**config.mk**
```make
export PLATFORM = asap7
export DESIGN_NAME = program_loader
export DESIGN_NICKNAME = d
export VERILOG_FILES = /design/src/rtl/program_loader.sv
export SDC_FILE = /design/constraint.sdc
export NUM_CORES = 1
export LEC_CHECK = 0
export BUFFER_PORTS_ARGS = -buffer_cell BUFx2_ASAP7_75t_R
export CAP_MARGIN = 20
export CORE_UTILIZATION = 53
export CORNER = TC
export CTS_CLUSTER_DIAMETER = 10
export CTS_CLUSTER_SIZE = 25
export DETAILED_ROUTE_END_ITERATION = 16
export PLACE_DENSITY = 0.75
export SLEW_MARGIN = 10
export SYNTH_ARGS = -nofsm -noshare
export SYNTH_HDL_FRONTEND = slang
export SYNTH_SLANG_ARGS = --single-unit
```
**constraint.sdc**
```tcl
# times in ps, capacitances in fF
create_clock -name clk -period 250 [get_ports clk]
set_clock_uncertainty 10 [all_clocks]
set_input_delay 25 -clock clk [delete_from_list [all_inputs] [get_ports clk]]
set_output_delay 25 -clock clk [all_outputs]
set_load 1 [all_outputs]
```
**src/rtl/program_loader.sv**
```systemverilog
// Boot loader: receives a LEN/payload/CHK byte frame, writes the payload to program
// memory from address 0, and releases the processor once the checksum verifies.
module program_loader #(
  parameter int ADDR_W = 5,
  parameter int DATA_W = 8
) (
  input  logic              clk,
  input  logic              rst,
  input  logic              in_valid,
  input  logic [DATA_W-1:0] in_data,
  output logic              in_ready,
  input  logic              restart,
  output logic              mem_we,
  output logic [ADDR_W-1:0] mem_adr,
  output logic [DATA_W-1:0] mem_wdata,
  output logic              cpu_hold,
  output logic              done,
  output logic              error
);

  localparam int DEPTH = 1 << ADDR_W;

  typedef enum logic [2:0] {IDLE, LOAD, CHECK, RUN, ERR} state_t;

  state_t            state;
  logic [ADDR_W:0]   count;
  logic [ADDR_W-1:0] adr_cnt;
  logic [DATA_W-1:0] xor_acc;
  logic              xfer;

  function automatic logic len_ok(input logic [DATA_W-1:0] len);
    return (len != '0) && (int'(len) <= DEPTH);
  endfunction

  always_comb begin
    in_ready = (state == IDLE) || (state == LOAD) || (state == CHECK);
  end

  assign xfer = in_valid && in_ready;

  always_ff @(posedge clk or negedge rst) begin
    if (!rst) begin
      state     <= IDLE;
      count     <= '0;
      adr_cnt   <= '0;
      xor_acc   <= '0;
      mem_we    <= 1'b0;
      mem_adr   <= '0;
      mem_wdata <= '0;
      cpu_hold  <= 1'b1;
      done      <= 1'b0;
      error     <= 1'b0;
    end else begin
      mem_we <= 1'b0;
      // restart wins over any byte offered in the same cycle; that byte is dropped
      if (restart) begin
        state    <= IDLE;
        count    <= '0;
        adr_cnt  <= '0;
        xor_acc  <= '0;
        cpu_hold <= 1'b1;
        done     <= 1'b0;
        error    <= 1'b0;
      end else if (xfer) begin
        case (state)
          IDLE: begin
            count   <= (ADDR_W+1)'(in_data);
            xor_acc <= in_data;
            adr_cnt <= '0;
            if (len_ok(in_data)) begin
              state <= LOAD;
            end else begin
              state <= ERR;
              error <= 1'b1;
            end
          end
          LOAD: begin
            mem_we    <= 1'b1;
            mem_adr   <= adr_cnt;
            mem_wdata <= in_data;
            xor_acc   <= xor_acc ^ in_data;
            count     <= count - 1'b1;
            // hold the address after the last byte so a full frame never wraps to 0
            if (count == (ADDR_W+1)'(1)) begin
              state <= CHECK;
            end else begin
              adr_cnt <= adr_cnt + 1'b1;
            end
          end
          CHECK: begin
            if (in_data == xor_acc) begin
              state    <= RUN;
              cpu_hold <= 1'b0;
              done     <= 1'b1;
            end else begin
              state <= ERR;
              error <= 1'b1;
            end
          end
          default: ;
        endcase
      end
    end
  end

endmodule

```
==> results of run 1 <==
-- registers in the layout (all words and copies together) (netlist names) --
signal and count:
adr_cnt 5, xor_acc 8, error 1, cpu_hold 1, mem_wdata 8, done 1, mem_adr 5, count 6
mem_we 1, state 3
-- cell type report --
cell class                      count  area (sq um)
Fill cell                         314          14.7
Tap cell                           56          1.63
Clock buffer                        6         0.569
Inverter                           39          1.74
Sequential cell                    39          14.8
Timing Repair Buffer               95          8.27
Clock inverter                      2         0.175
Tie cell                           39          1.71
Multi-Input combinational cell    140          15.3
-- cell families (layout without fill, tap and decap cells) --
kind of cell,Yosys count,after routing,synth area share
simple gates,52,52,0.153
xor+xnor,10,10,0.0536
other cells,1,39,0.00135
buf+inv,48,142,0.0788
compound gates,78,78,0.257
flops,39,39,0.456
-- routing by layer --
layer / part of all wire / up-vias / GRT usage
M7: 0 / - / 0
M3: 0.52 / 144 / 0.181
M4: 0.10 / 25 / 0.0262
M2: 0.35 / 1449 / 0.204
M1: - / 996 / -
M6: 0 / 0 / 0
M5: 0.022 / 0 / 0.0195
-- through the flow --
step | setup WS, ps | hold WS, ps | cells
after floorplan | -24.3 | -11.7 | 266
after global placement | -11.2 | 27.6 | 395
after detailed placement | -13.3 | 27.3 | 395
after CTS | -14.6 | 0.996 | 411
after global routing | -18.9 | 5.20 | 416
final | -12.3 | 5.86 | 416
-- synthesized netlist by cell type, drive strengths merged --
master | number | area, sq um
DFFASRHQN | 39 | 14.8
INV | 39 | 1.72
AO21 | 32 | 2.83
AND3 | 14 | 1.22
OAI21 | 14 | 1.63
NAND2 | 10 | 0.933
XNOR2 | 10 | 1.74
BUF | 9 | 0.831
OA211 | 8 | 0.933
OA21 | 8 | 0.816
OR3 | 7 | 0.612
AO32 | 5 | 0.583
AND2 | 4 | 0.408
AOI21 | 4 | 0.467
NOR2 | 4 | 0.350
OR5 | 4 | 0.467
AND4 | 3 | 0.306
OR4 | 3 | 0.306
AO22 | 2 | 0.262
AOI211 | 2 | 0.350
AOI22 | 2 | 0.292
AND5 | 1 | 0.117
NAND3 | 1 | 0.160
OAI22 | 1 | 0.146
OR2 | 1 | 0.0875
TIEHI | 1 | 0.0437
-- what timing repair did --
| action | in CTS | in global routing |
|---|---|---|
| pin swaps | 7 | 7 |
| hold buffers | 6 | 1 |
| gates cloned | 0 | 1 |
| setup buffers | 2 | 3 |
| setup endpoints to repair | 16 | 28 |
| gates resized for setup | 3 | 8 |
| endpoints found under the hold margin | 19 | 1 |
-- worst max path at each step --
| stage | start | to | slack (ps) | cells past startpoint |
|---|---|---|---|---|
| floorplan | state[2] | adr_cnt[2] | -24 | 7 |
| global placement | xor_acc[3] | state[1] | -11 | 5 |
| detailed placement | xor_acc[3] | state[1] | -13 | 5 |
| CTS | xor_acc[1] | error | -15 | 5 |
| global route | xor_acc[0] | state[1] | -19 | 5 |
| finish | xor_acc[0] | error | -12 | 5 |
-- worst reg2reg max path, stage by stage (launching register included) --
cell,delay [ps]
DFFASRHQNx1,74
XNOR2x1,27
OR4x1,41
OR5x1,54
AND5x1,30
AO21x2,26
-- power by group --
group	switching [mW]	leakage, nW	internal [mW]
clock	0.0658	0.853	0.0415
combinational	0.116	27.8	0.131
sequential	0.0188	6.05	0.189
total	0.201	34.7	0.361
==> reports/metrics.csv, run 1 <==
stage,metric,value,unit
run_status,outcome,"finished, violations left",
run_status,failing checks,setup timing,
clocking,"Clk pin slew, worst setup/hold paths",40,ps
flow_run,Max-cap violations,0,
critical_path,sequence of cells on the critical path,XNOR2x1 > OR4x1 > OR5x1 > AND5x1 > AO21x2,
clocking,Num Clock Sinks,39,
floorplan,num rows,28,
route,routed vias,2614,
sta,setup TNS,-42.7,ps
clocking,Worst-Skew Late Latency,54,ps
clocking,CTS HTree Levels,2,
global_route,total congestion overflow,0,
global_route,number of global-route vias before repair,2441,
logic_synthesis,Mapped Cells,228,
floorplan,Die Height,9.82,microns
sta,Least-Margin Pin Slew,74.5,ps
critical_path,Critical R2R Capture,error,
hold_path,hold path cells,4,
logic_synthesis,library cells used by synthesis,34,
layout,post-layout util,0.751,
logic_synthesis,"Avg Cell Area, Syn",0.142,sq um
floorplan,DIE WIDTH,9.82,microns
clocking,TritonCTS clock tree,done,
route,Residual DRC,0,
hold_path,Worst Hold Path EP,xor_acc[2],
layout,share of cells above drive strength 1,0.364,
global_route,largest net degree at the start of global routing,24,
hold_path,HP Start,in_data[2],
placed_design,Post-DP HPWL,515,microns
sta,Final setup viols,6,
route,number of routed nets with antenna violations,0,
floorplan,IO Pins,30,
logic_synthesis,"Seq/Total Area, Yosys",0.456,
power,P_leak,34.7,nW
critical_path,Reg2Reg Setup Slack,-12,ps
critical_path,Critical Path Fanout Max,3,
floorplan,Core Box Area,58.8,sq um
layout,"leading cell type in the layout, fill and taps excluded",BUFx3,
route,DR vias/cell,6.28,
sta,unrepaired setup endpoints after global routing,yes,
route,WL M3,352,microns
floorplan,starting density of the core,0.551,
floorplan,Die Area,96.4,sq um
power,Pwr Density,12700,nW/um^2
global_route,first-pass GRT wire length,1110,microns
clocking,Clock Tree Root,BUFx2,
route,wire per inst,1.63,microns
route,drt first-iter violations,37,
sta,final hold violations,0,
route,drt pass-1 iters,3,
critical_path,startpoint types,flip-flop,
critical_path,reg2reg path depth,5,
logic_synthesis,Yosys Warn Count,1,
power,worst IR drop on VDD,2.76,mV
logic_synthesis,Synth Cell Area,32.4,sq um
sta,relative slew slack,0.767,
critical_path,Worst EP arrival,305,ps
power,Pwr Total,0.562,mW
clocking,CTS buffer count,5,
layout,Layout area overhead,36.2,%
critical_path,critical path's top delay family,simple AND/OR/NAND/NOR gates,
critical_path,worst path buffer plus inverter count,0,
sta,Max Slew Vio Count,0,
sta,Tcrit/Tclk final,1.05,
placed_design,Placed Area,42.0,sq um
critical_path,crit-path max cell delay,74,ps
route,wire length on M4,70,microns
layout,diode count,0,
route,wire length on M2,238,microns
route,Total Routed Length,677,microns
layout,Final nets,371,
critical_path,critical path class,reg -> reg,
sta,final worst slack,-12.3,ps
critical_path,Worst path slowest cell,DFFASRHQNx1,
clocking,Max clock buf depth,2,
sta,achievable frequency,3810,MHz
sta,fin crit period,262,ps
logic_synthesis,Seq cells post-synth,39,
critical_path,CP endpoint kind,flip-flop,
global_route,Total GRT Usage,0.0886,
layout,most frequent cells in the layout,"BUFx3 (49), BUFx2 (42), DFFASRHQNx1 (39), TIEHIx1 (39), INVx1 (38)",
critical_path,"Data required, critical path",293,ps
critical_path,FF-to-FF Start,xor_acc[0],
placed_design,number of I/O port buffers,29,
layout,Final Instance Area,44.1,sq um
hold_path,Min-Delay Path Class,in -> reg,
placed_design,Final Wtd Congestion,0.518,
(Power assumes the default switching activity.)
==> inputs of run 2 (changes only) <==
--- a/config.mk
+++ b/config.mk
@@ -5,6 +5,7 @@
 export SDC_FILE = /design/constraint.sdc
 export NUM_CORES = 1
 export LEC_CHECK = 0
+export ABC_AREA = 1
 export BUFFER_PORTS_ARGS = -buffer_cell BUFx2_ASAP7_75t_R
 export CAP_MARGIN = 20
 export CORE_UTILIZATION = 53
==> run 2 against run 1 <==
Compared with the run above: the run still ends with setup timing unresolved; clock power shrank 15%; via count fell by 6.1%; worst setup slack gained 8.5 ps; combinational power grew 78%; synthesized area increased by 2.7%; worst hold slack lost 1.9 ps; largest cell class unchanged.
==> reports/metrics.csv, run 2 <==
stage,metric,value,unit,change
sta,Max Slew Vio Count,0,,unchanged
global_route,first-pass GRT wire length,992,microns,-11%
layout,biggest regs,"mem_wdata (8), xor_acc (8), count (6)",,
placed_design,number of I/O port buffers,29,,unchanged
hold_path,Worst Hold Path EP,state[1],,
global_route,number of global-route vias before repair,2161,,-11%
power,worst IR drop on VDD,4.71,mV,+71%
critical_path,Setup crit start,state[2],,
floorplan,starting density of the core,0.539,,-0.0124
route,drt first-iter violations,57,,+54%
logic_synthesis,Mapped Cells,238,,+4.4%
logic_synthesis,library cells used by synthesis,30,,-12%
sta,Tcrit/Tclk final,1.01,,-0.0341
logic_synthesis,area share of the leading cell type in the synthesized netlist,0.445,,-0.0118
sta,Final setup viols,9,,+3
logic_synthesis,most frequent cell after synthesis,DFFASRHQNx1,,
sta,fin crit period,254,ps,-8.51 ps
global_route,total congestion overflow,0,,unchanged
layout,share of cells above drive strength 1,0.398,,+0.0339
logic_synthesis,Synth area leader,DFFASRHQNx1,,
sta,Least-Margin Pin Slew,76.6,ps,+2.06 ps
layout,"leading cell type in the layout, fill and taps excluded",BUFx2,,
layout,post-layout util,0.715,,-0.0353
power,Pwr Total,0.793,mW,+41%
floorplan,Die Area,98.4,sq um,+2.1%
clocking,TritonCTS clock tree,done,,
logic_synthesis,Seq cells post-synth,39,,unchanged
floorplan,DIE WIDTH,9.92,microns,+1.0%
clocking,Max clock buf depth,2,,unchanged
sta,unrepaired setup endpoints after global routing,yes,,
route,routed vias,2454,,-6.1%
sta,final hold violations,0,,unchanged
layout,final std cells w/o fill,425,,+2.2%
layout,Final nets,378,,+1.9%
floorplan,num rows,29,,+3.6%
clocking,CTS HTree Levels,2,,unchanged
hold_path,HP Start,in_valid,,
sta,relative slew slack,0.761,,-0.00645
critical_path,FF-to-FF Start,state[2],,
route,wire per inst,1.47,microns,-9.6%
logic_synthesis,top_reg_cell synth,DFFASRHQNx1,,
placed_design,Final Wtd Congestion,0.509,,-1.7%
critical_path,critical path class,reg -> reg,,
power,P_leak,31.7,nW,-8.8%
floorplan,IO Pins,30,,unchanged
layout,diode count,0,,unchanged
clocking,"Clk pin slew, worst setup/hold paths",37,ps,-3 ps
critical_path,Critical R2R Capture,count[4],,
clocking,Clock Tree Root,BUFx2,,
flow_run,Max-cap violations,0,,unchanged
logic_synthesis,"top cells by count, synth","DFFASRHQNx1 (39), INVx1 (32), NOR2x1 (28)",,
route,Total Routed Length,625,microns,-7.7%
critical_path,"Data required, critical path",278,ps,-15 ps
floorplan,Die Height,9.92,microns,+1.0%
logic_synthesis,Yosys Warn Count,1,,unchanged
clocking,Num Clock Sinks,39,,unchanged
route,drt pass-1 iters,3,,unchanged
route,number of routed nets with antenna violations,0,,unchanged
run_status,outcome,"finished, violations left",,
critical_path,Reg2Reg Setup Slack,-4,ps,+9 ps
sta,achievable frequency,3940,MHz,+3.4%
route,DR vias/cell,5.77,,-8.1%
power,Pwr Density,18000,nW/um^2,+41%
logic_synthesis,Synth Cell Area,33.3,sq um,+2.7%
sta,final worst slack,-3.75,ps,+8.51 ps
run_status,failing checks,setup timing,,
layout,most frequent cells in the layout,"BUFx2 (58), DFFASRHQNx1 (39), TIEHIx1 (39), INVx1 (32), BUFx3 (32)",,
global_route,Total GRT Usage,0.0789,,-0.00966
logic_synthesis,"Seq/Total Area, Yosys",0.445,,-0.0118
layout,Layout area overhead,32.8,%,
clocking,Worst-Skew Late Latency,54,ps,about the same
logic_synthesis,largest cells by area after synthesis,"DFFASRHQNx1 (44%), NOR2x1 (7.4%), NAND2x1 (7.1%), XOR2x2 (6.3%), AO21x1 (5.0%)",,
global_route,largest net degree at the start of global routing,28,,+17%
critical_path,startpoint types,flip-flop,,
logic_synthesis,"Avg Cell Area, Syn",0.140,sq um,-1.7%
placed_design,Post-DP HPWL,455,microns,-12%
clocking,CTS buffer count,5,,unchanged
critical_path,CP endpoint kind,flip-flop,,
hold_path,hold path cells,5,,+1
route,Residual DRC,0,,unchanged
hold_path,Min-Delay Path Class,in -> reg,,
sta,setup TNS,-16.4,ps,+26.3 ps
critical_path,Worst EP arrival,282,ps,-24 ps
critical_path,Critical Path Fanout Max,6,,+3
logic_synthesis,"FFs w/ async S/R, synth",1.00,,unchanged
critical_path,reg2reg path depth,7,,+2
floorplan,Core Box Area,61.7,sq um,+5.0%
placed_design,placed cell count,380,,-3.8%
## run 2: final cells by class
cell class / count / area, sq um
clock buffers: 6 / 0.437
repair buffers: 88 / 7.23
repair inverters: 1 / 0.0875
fillers: 319 / 17.6
flip-flops and latches: 39 / 14.8
well taps: 58 / 1.69
tie cells: 39 / 1.71
inverters: 41 / 2.04
multi-input cells: 151 / 16.0
clock inverters: 2 / 0.146
## run 2: what timing repair did
action | 4_1_cts | 5_1_grt
hold endpoints to repair | 27 | 3
setup buffers | 4 | 9
gates resized for setup | 2 | 6
pin swaps | 2 | 14
gates cloned | 0 | 1
hold buffers | 20 | 3
setup endpoints to repair | 8 | 24
## run 2: cells by family after synthesis
| family | count (synthesis) | synth area share |
|---|---|---|
| other | 1 | 0.00132 |
| xor gates and xnor gates | 14 | 0.0675 |
| AOI/OAI and AO/OA | 62 | 0.205 |
| DFF | 39 | 0.445 |
| buffers and inverters | 47 | 0.0776 |
| and+or+nand+nor | 75 | 0.204 |
## run 2: worst max-delay path, cell delays in order (launching register included)
cell and delay (ps):
DFFASRHQNx1 69, BUFx3 25, INVx2 8, OR3x2 34, BUFx3 22, NOR2x1 18
BUFx3 27, AO22x1 24
## run 2: report_power, final
part,internal [mW],total (mW),switching (mW)
clock,0.0276,0.0907,0.0630
combinational,0.232,0.439,0.207
sequential,0.226,0.263,0.0370
total,0.486,0.793,0.307
## run 2: how the worst max path moves through the flow
stage | slack (ps) | to
2_1_floorplan | -4 | error
3_3_place_gp | -3 | adr_cnt[2]
3_5_place_dp | -6 | adr_cnt[2]
4_1_cts | -8 | adr_cnt[2]
5_1_grt | -9 | error
6_report | -4 | count[4]
## run 2: per-layer routing
layer / up-vias / wire [microns] / global-route usage / share of wire
M2: 1321 / 228 / 0.175 / 0.36
M4: 22 / 63 / 0.0227 / 0.10
M5: 0 / 23 / 0.0298 / 0.037
M1: 971 / - / - / -
M7: - / 0 / 0 / 0
M6: 0 / 0 / 0 / 0
M3: 140 / 310 / 0.158 / 0.50
## run 2: per-stage QoR
stage / cell area (sq um) / hold WS (ps) / worst slack [ps]
after floorplan: 35.4 / -11.7 / -3.55
after global placement: 40.4 / 29.1 / -2.53
after detailed placement: 40.4 / 28.6 / -5.88
after CTS: 42.9 / 0.149 / -7.89
after global routing: 44.2 / 2.50 / -9.46
final: 44.2 / 4.00 / -3.75
==> inputs of run 3 (changes only) <==
--- a/config.mk
+++ b/config.mk
@@ -8,12 +8,15 @@
 export ABC_AREA = 1
 export BUFFER_PORTS_ARGS = -buffer_cell BUFx2_ASAP7_75t_R
 export CAP_MARGIN = 20
-export CORE_UTILIZATION = 53
+export CELL_PAD_IN_SITES_DETAIL_PLACEMENT = 1
+export CELL_PAD_IN_SITES_GLOBAL_PLACEMENT = 1
+export CORE_UTILIZATION = 42
 export CORNER = TC
 export CTS_CLUSTER_DIAMETER = 10
 export CTS_CLUSTER_SIZE = 25
 export DETAILED_ROUTE_END_ITERATION = 16
-export PLACE_DENSITY = 0.75
+export PLACE_DENSITY = 0.74
+export SKIP_CTS_REPAIR_TIMING = 1
 export SLEW_MARGIN = 10
 export SYNTH_ARGS = -nofsm -noshare
 export SYNTH_HDL_FRONTEND = slang
==> run 3 against run 2 <==
Compared with the run above: the flow finishes with violations (hold timing, setup timing); sequential share of layout area up 0.17 points; clock power barely moved; critical path depth did not move; non-clock buffer count decreased by 8; count of clock-buffer cells in the layout is the same; global-route usage shrank 1.2 points; power shrank 0.30%; worst hold slack worse by 9.8 ps; register-to-register slack about the same; worst setup slack better by 0.21 ps; routed wire length grew 7.2%; largest cell class unchanged; highest routed layer unchanged.
==> reports/metrics.csv, run 3 (synthesis gave the netlist of run 2 again) <==
stage,metric,value,unit,change
run_status,outcome,"finished, violations left",,
run_status,failing checks,"hold timing, setup timing",,
placed_design,Final Wtd Congestion,0.527,,+3.6%
flow_run,Max-cap violations,0,,unchanged
floorplan,Die Area,119,sq um,+21%
clocking,CTS HTree Levels,2,,unchanged
layout,Layout area overhead,32.1,%,
clocking,Max clock buf depth,2,,unchanged
route,number of routed nets with antenna violations,0,,unchanged
sta,unrepaired setup endpoints after global routing,yes,,
power,P_leak,31.1,nW,-1.7%
placed_design,number of I/O port buffers,29,,unchanged
floorplan,IO Pins,30,,unchanged
sta,final hold violations,4,,+4
route,routed vias,2383,,-2.9%
layout,share of cells above drive strength 1,0.387,,-0.0106
route,DR vias/cell,5.63,,-2.4%
clocking,"Clk pin slew, worst setup/hold paths",38,ps,about the same
critical_path,"Data required, critical path",291,ps,+13 ps
sta,Least-Margin Pin Slew,98.3,ps,+21.7 ps
global_route,number of global-route vias before repair,2238,,+3.6%
route,Total Routed Length,670,microns,+7.2%
critical_path,critical path class,reg -> reg,,
layout,biggest regs,"mem_wdata (8), xor_acc (8), count (6)",,
critical_path,FF-to-FF Start,state[2],,
sta,relative slew slack,0.693,,-0.0678
layout,fillers,587,,+84%
sta,Max Slew Vio Count,0,,unchanged
sta,final worst slack,-3.54,ps,+0.212 ps
floorplan,Die Height,10.9,microns,+9.8%
sta,achievable frequency,3940,MHz,about the same
global_route,total congestion overflow,0,,unchanged
placed_design,post-place setup slack,-4.32,ps,+1.56 ps
critical_path,startpoint types,flip-flop,,
clocking,Num Clock Sinks,39,,unchanged
clocking,Worst-Skew Late Latency,54,ps,about the same
hold_path,Min-Delay Path Class,in -> async,,
critical_path,CP endpoint kind,flip-flop,,
clocking,TritonCTS clock tree,done,,
global_route,Total GRT Usage,0.0665,,-0.0124
layout,Final nets,370,,-2.1%
route,wire per inst,1.58,microns,+7.7%
sta,Final setup viols,3,,-6
route,drt pass-1 iters,2,,-1
layout,most frequent cells in the layout,"BUFx2 (53), DFFASRHQNx1 (39), TIEHIx1 (39), INVx1 (31), BUFx3 (29)",,
floorplan,num rows,32,,+10%
route,Residual DRC,0,,unchanged
layout,diode count,0,,unchanged
clocking,CTS buffer count,5,,unchanged
sta,Tcrit/Tclk final,1.01,,about the same
power,worst IR drop on VDD,4.03,mV,-14%
critical_path,Setup crit start,state[2],,
power,Pwr Density,18000,nW/um^2,+0.20%
clocking,Clock Tree Root,BUFx2,,
route,drt first-iter violations,54,,-5.3%
floorplan,Core Box Area,76.5,sq um,+24%
layout,"leading cell type in the layout, fill and taps excluded",BUFx2,,
critical_path,Worst EP arrival,295,ps,+13 ps
global_route,largest net degree at the start of global routing,40,,+43%
floorplan,DIE WIDTH,10.9,microns,+9.8%
critical_path,Critical Path Fanout Max,7,,+1
placed_design,Post-DP HPWL,481,microns,+5.9%
floorplan,starting density of the core,0.435,,-0.104
sta,worst hold margin,-5.83,ps,-9.83 ps
sta,fin crit period,254,ps,-0.212 ps
global_route,first-pass GRT wire length,1030,microns,+3.7%
-- run 3: changes by cell type in the layout (fill, tap and decap cells not counted) --
cell,change
BUFx3,-3
AND2x2,-2
AND3x2,-1
AND2x4,+2
INVx2,+1
BUFx2,-5
INVx1,-1
AND3x4,+1
-- run 3: where the power goes --
part / leakage [nW] / total (mW) / switching [mW] / internal, mW
combinational: 24.4 / 0.436 / 0.207 / 0.229
sequential: 6.19 / 0.264 / 0.0381 / 0.226
clock: 0.563 / 0.0909 / 0.0632 / 0.0277
total: 31.1 / 0.791 / 0.308 / 0.483
-- run 3: routing by layer --
metal  routed length [microns]  part of all wire  GRT usage  vias to the layer above
M2                         285              0.43      0.154                     1335
M4                          28             0.042     0.0160                       17
M5                          17             0.025     0.0208                        0
M6                           0                 0          0                        0
M3                         339              0.51      0.133                       76
M1                           -                 -          -                      955
M7                           0                 0          0                        -
-- run 3: path summary, 6_finish.rpt --
check,slack (ps),endpoint,cells past startpoint
worst max register to register,-4,adr_cnt[3],7
worst max-delay path,-4,adr_cnt[3],7
min in group clk,0.8,mem_wdata[2],3
worst min register to register,48,done,1
max in group asynchronous,189,mem_wdata[6],4
worst min-delay path,-6,done,4
-- run 3: final cells by class --
type	instances	area, sq um	share of cell area
clock buffer	6	0.437	0.00995
clock inverter	2	0.146	0.00332
inverter	41	2.06	0.0468
multi-input combinational	151	16.3	0.370
sequential	39	14.8	0.336
tap	64	1.87	0.0425
tie	39	1.71	0.0388
timing repair buffer	80	6.60	0.150
timing repair inverter	1	0.0875	0.00199
-- run 3: stage by stage --
stage	std cells	area (sq um)	total power, mW	TNS (ps)	utilization
finish	423	43.9	0.791	-5.16	0.574
global route	423	43.9	0.823	-62.8	0.574
CTS	393	41.1	0.754	-42.1	0.537
detailed placement	385	40.5	0.666	-4.32	0.529
global placement	385	40.5	0.661	0	0.529
floorplan	276	35.4	0.564	-21.8	-
-- run 3: worst max-delay path, cell delays in order, from the launching register on --
cell         delay (ps)
DFFASRHQNx1          69
BUFx3                25
INVx2                 8
OR3x2                37
AND2x4               23
AOI21x1              32
NOR2x1               18
AO21x2               28
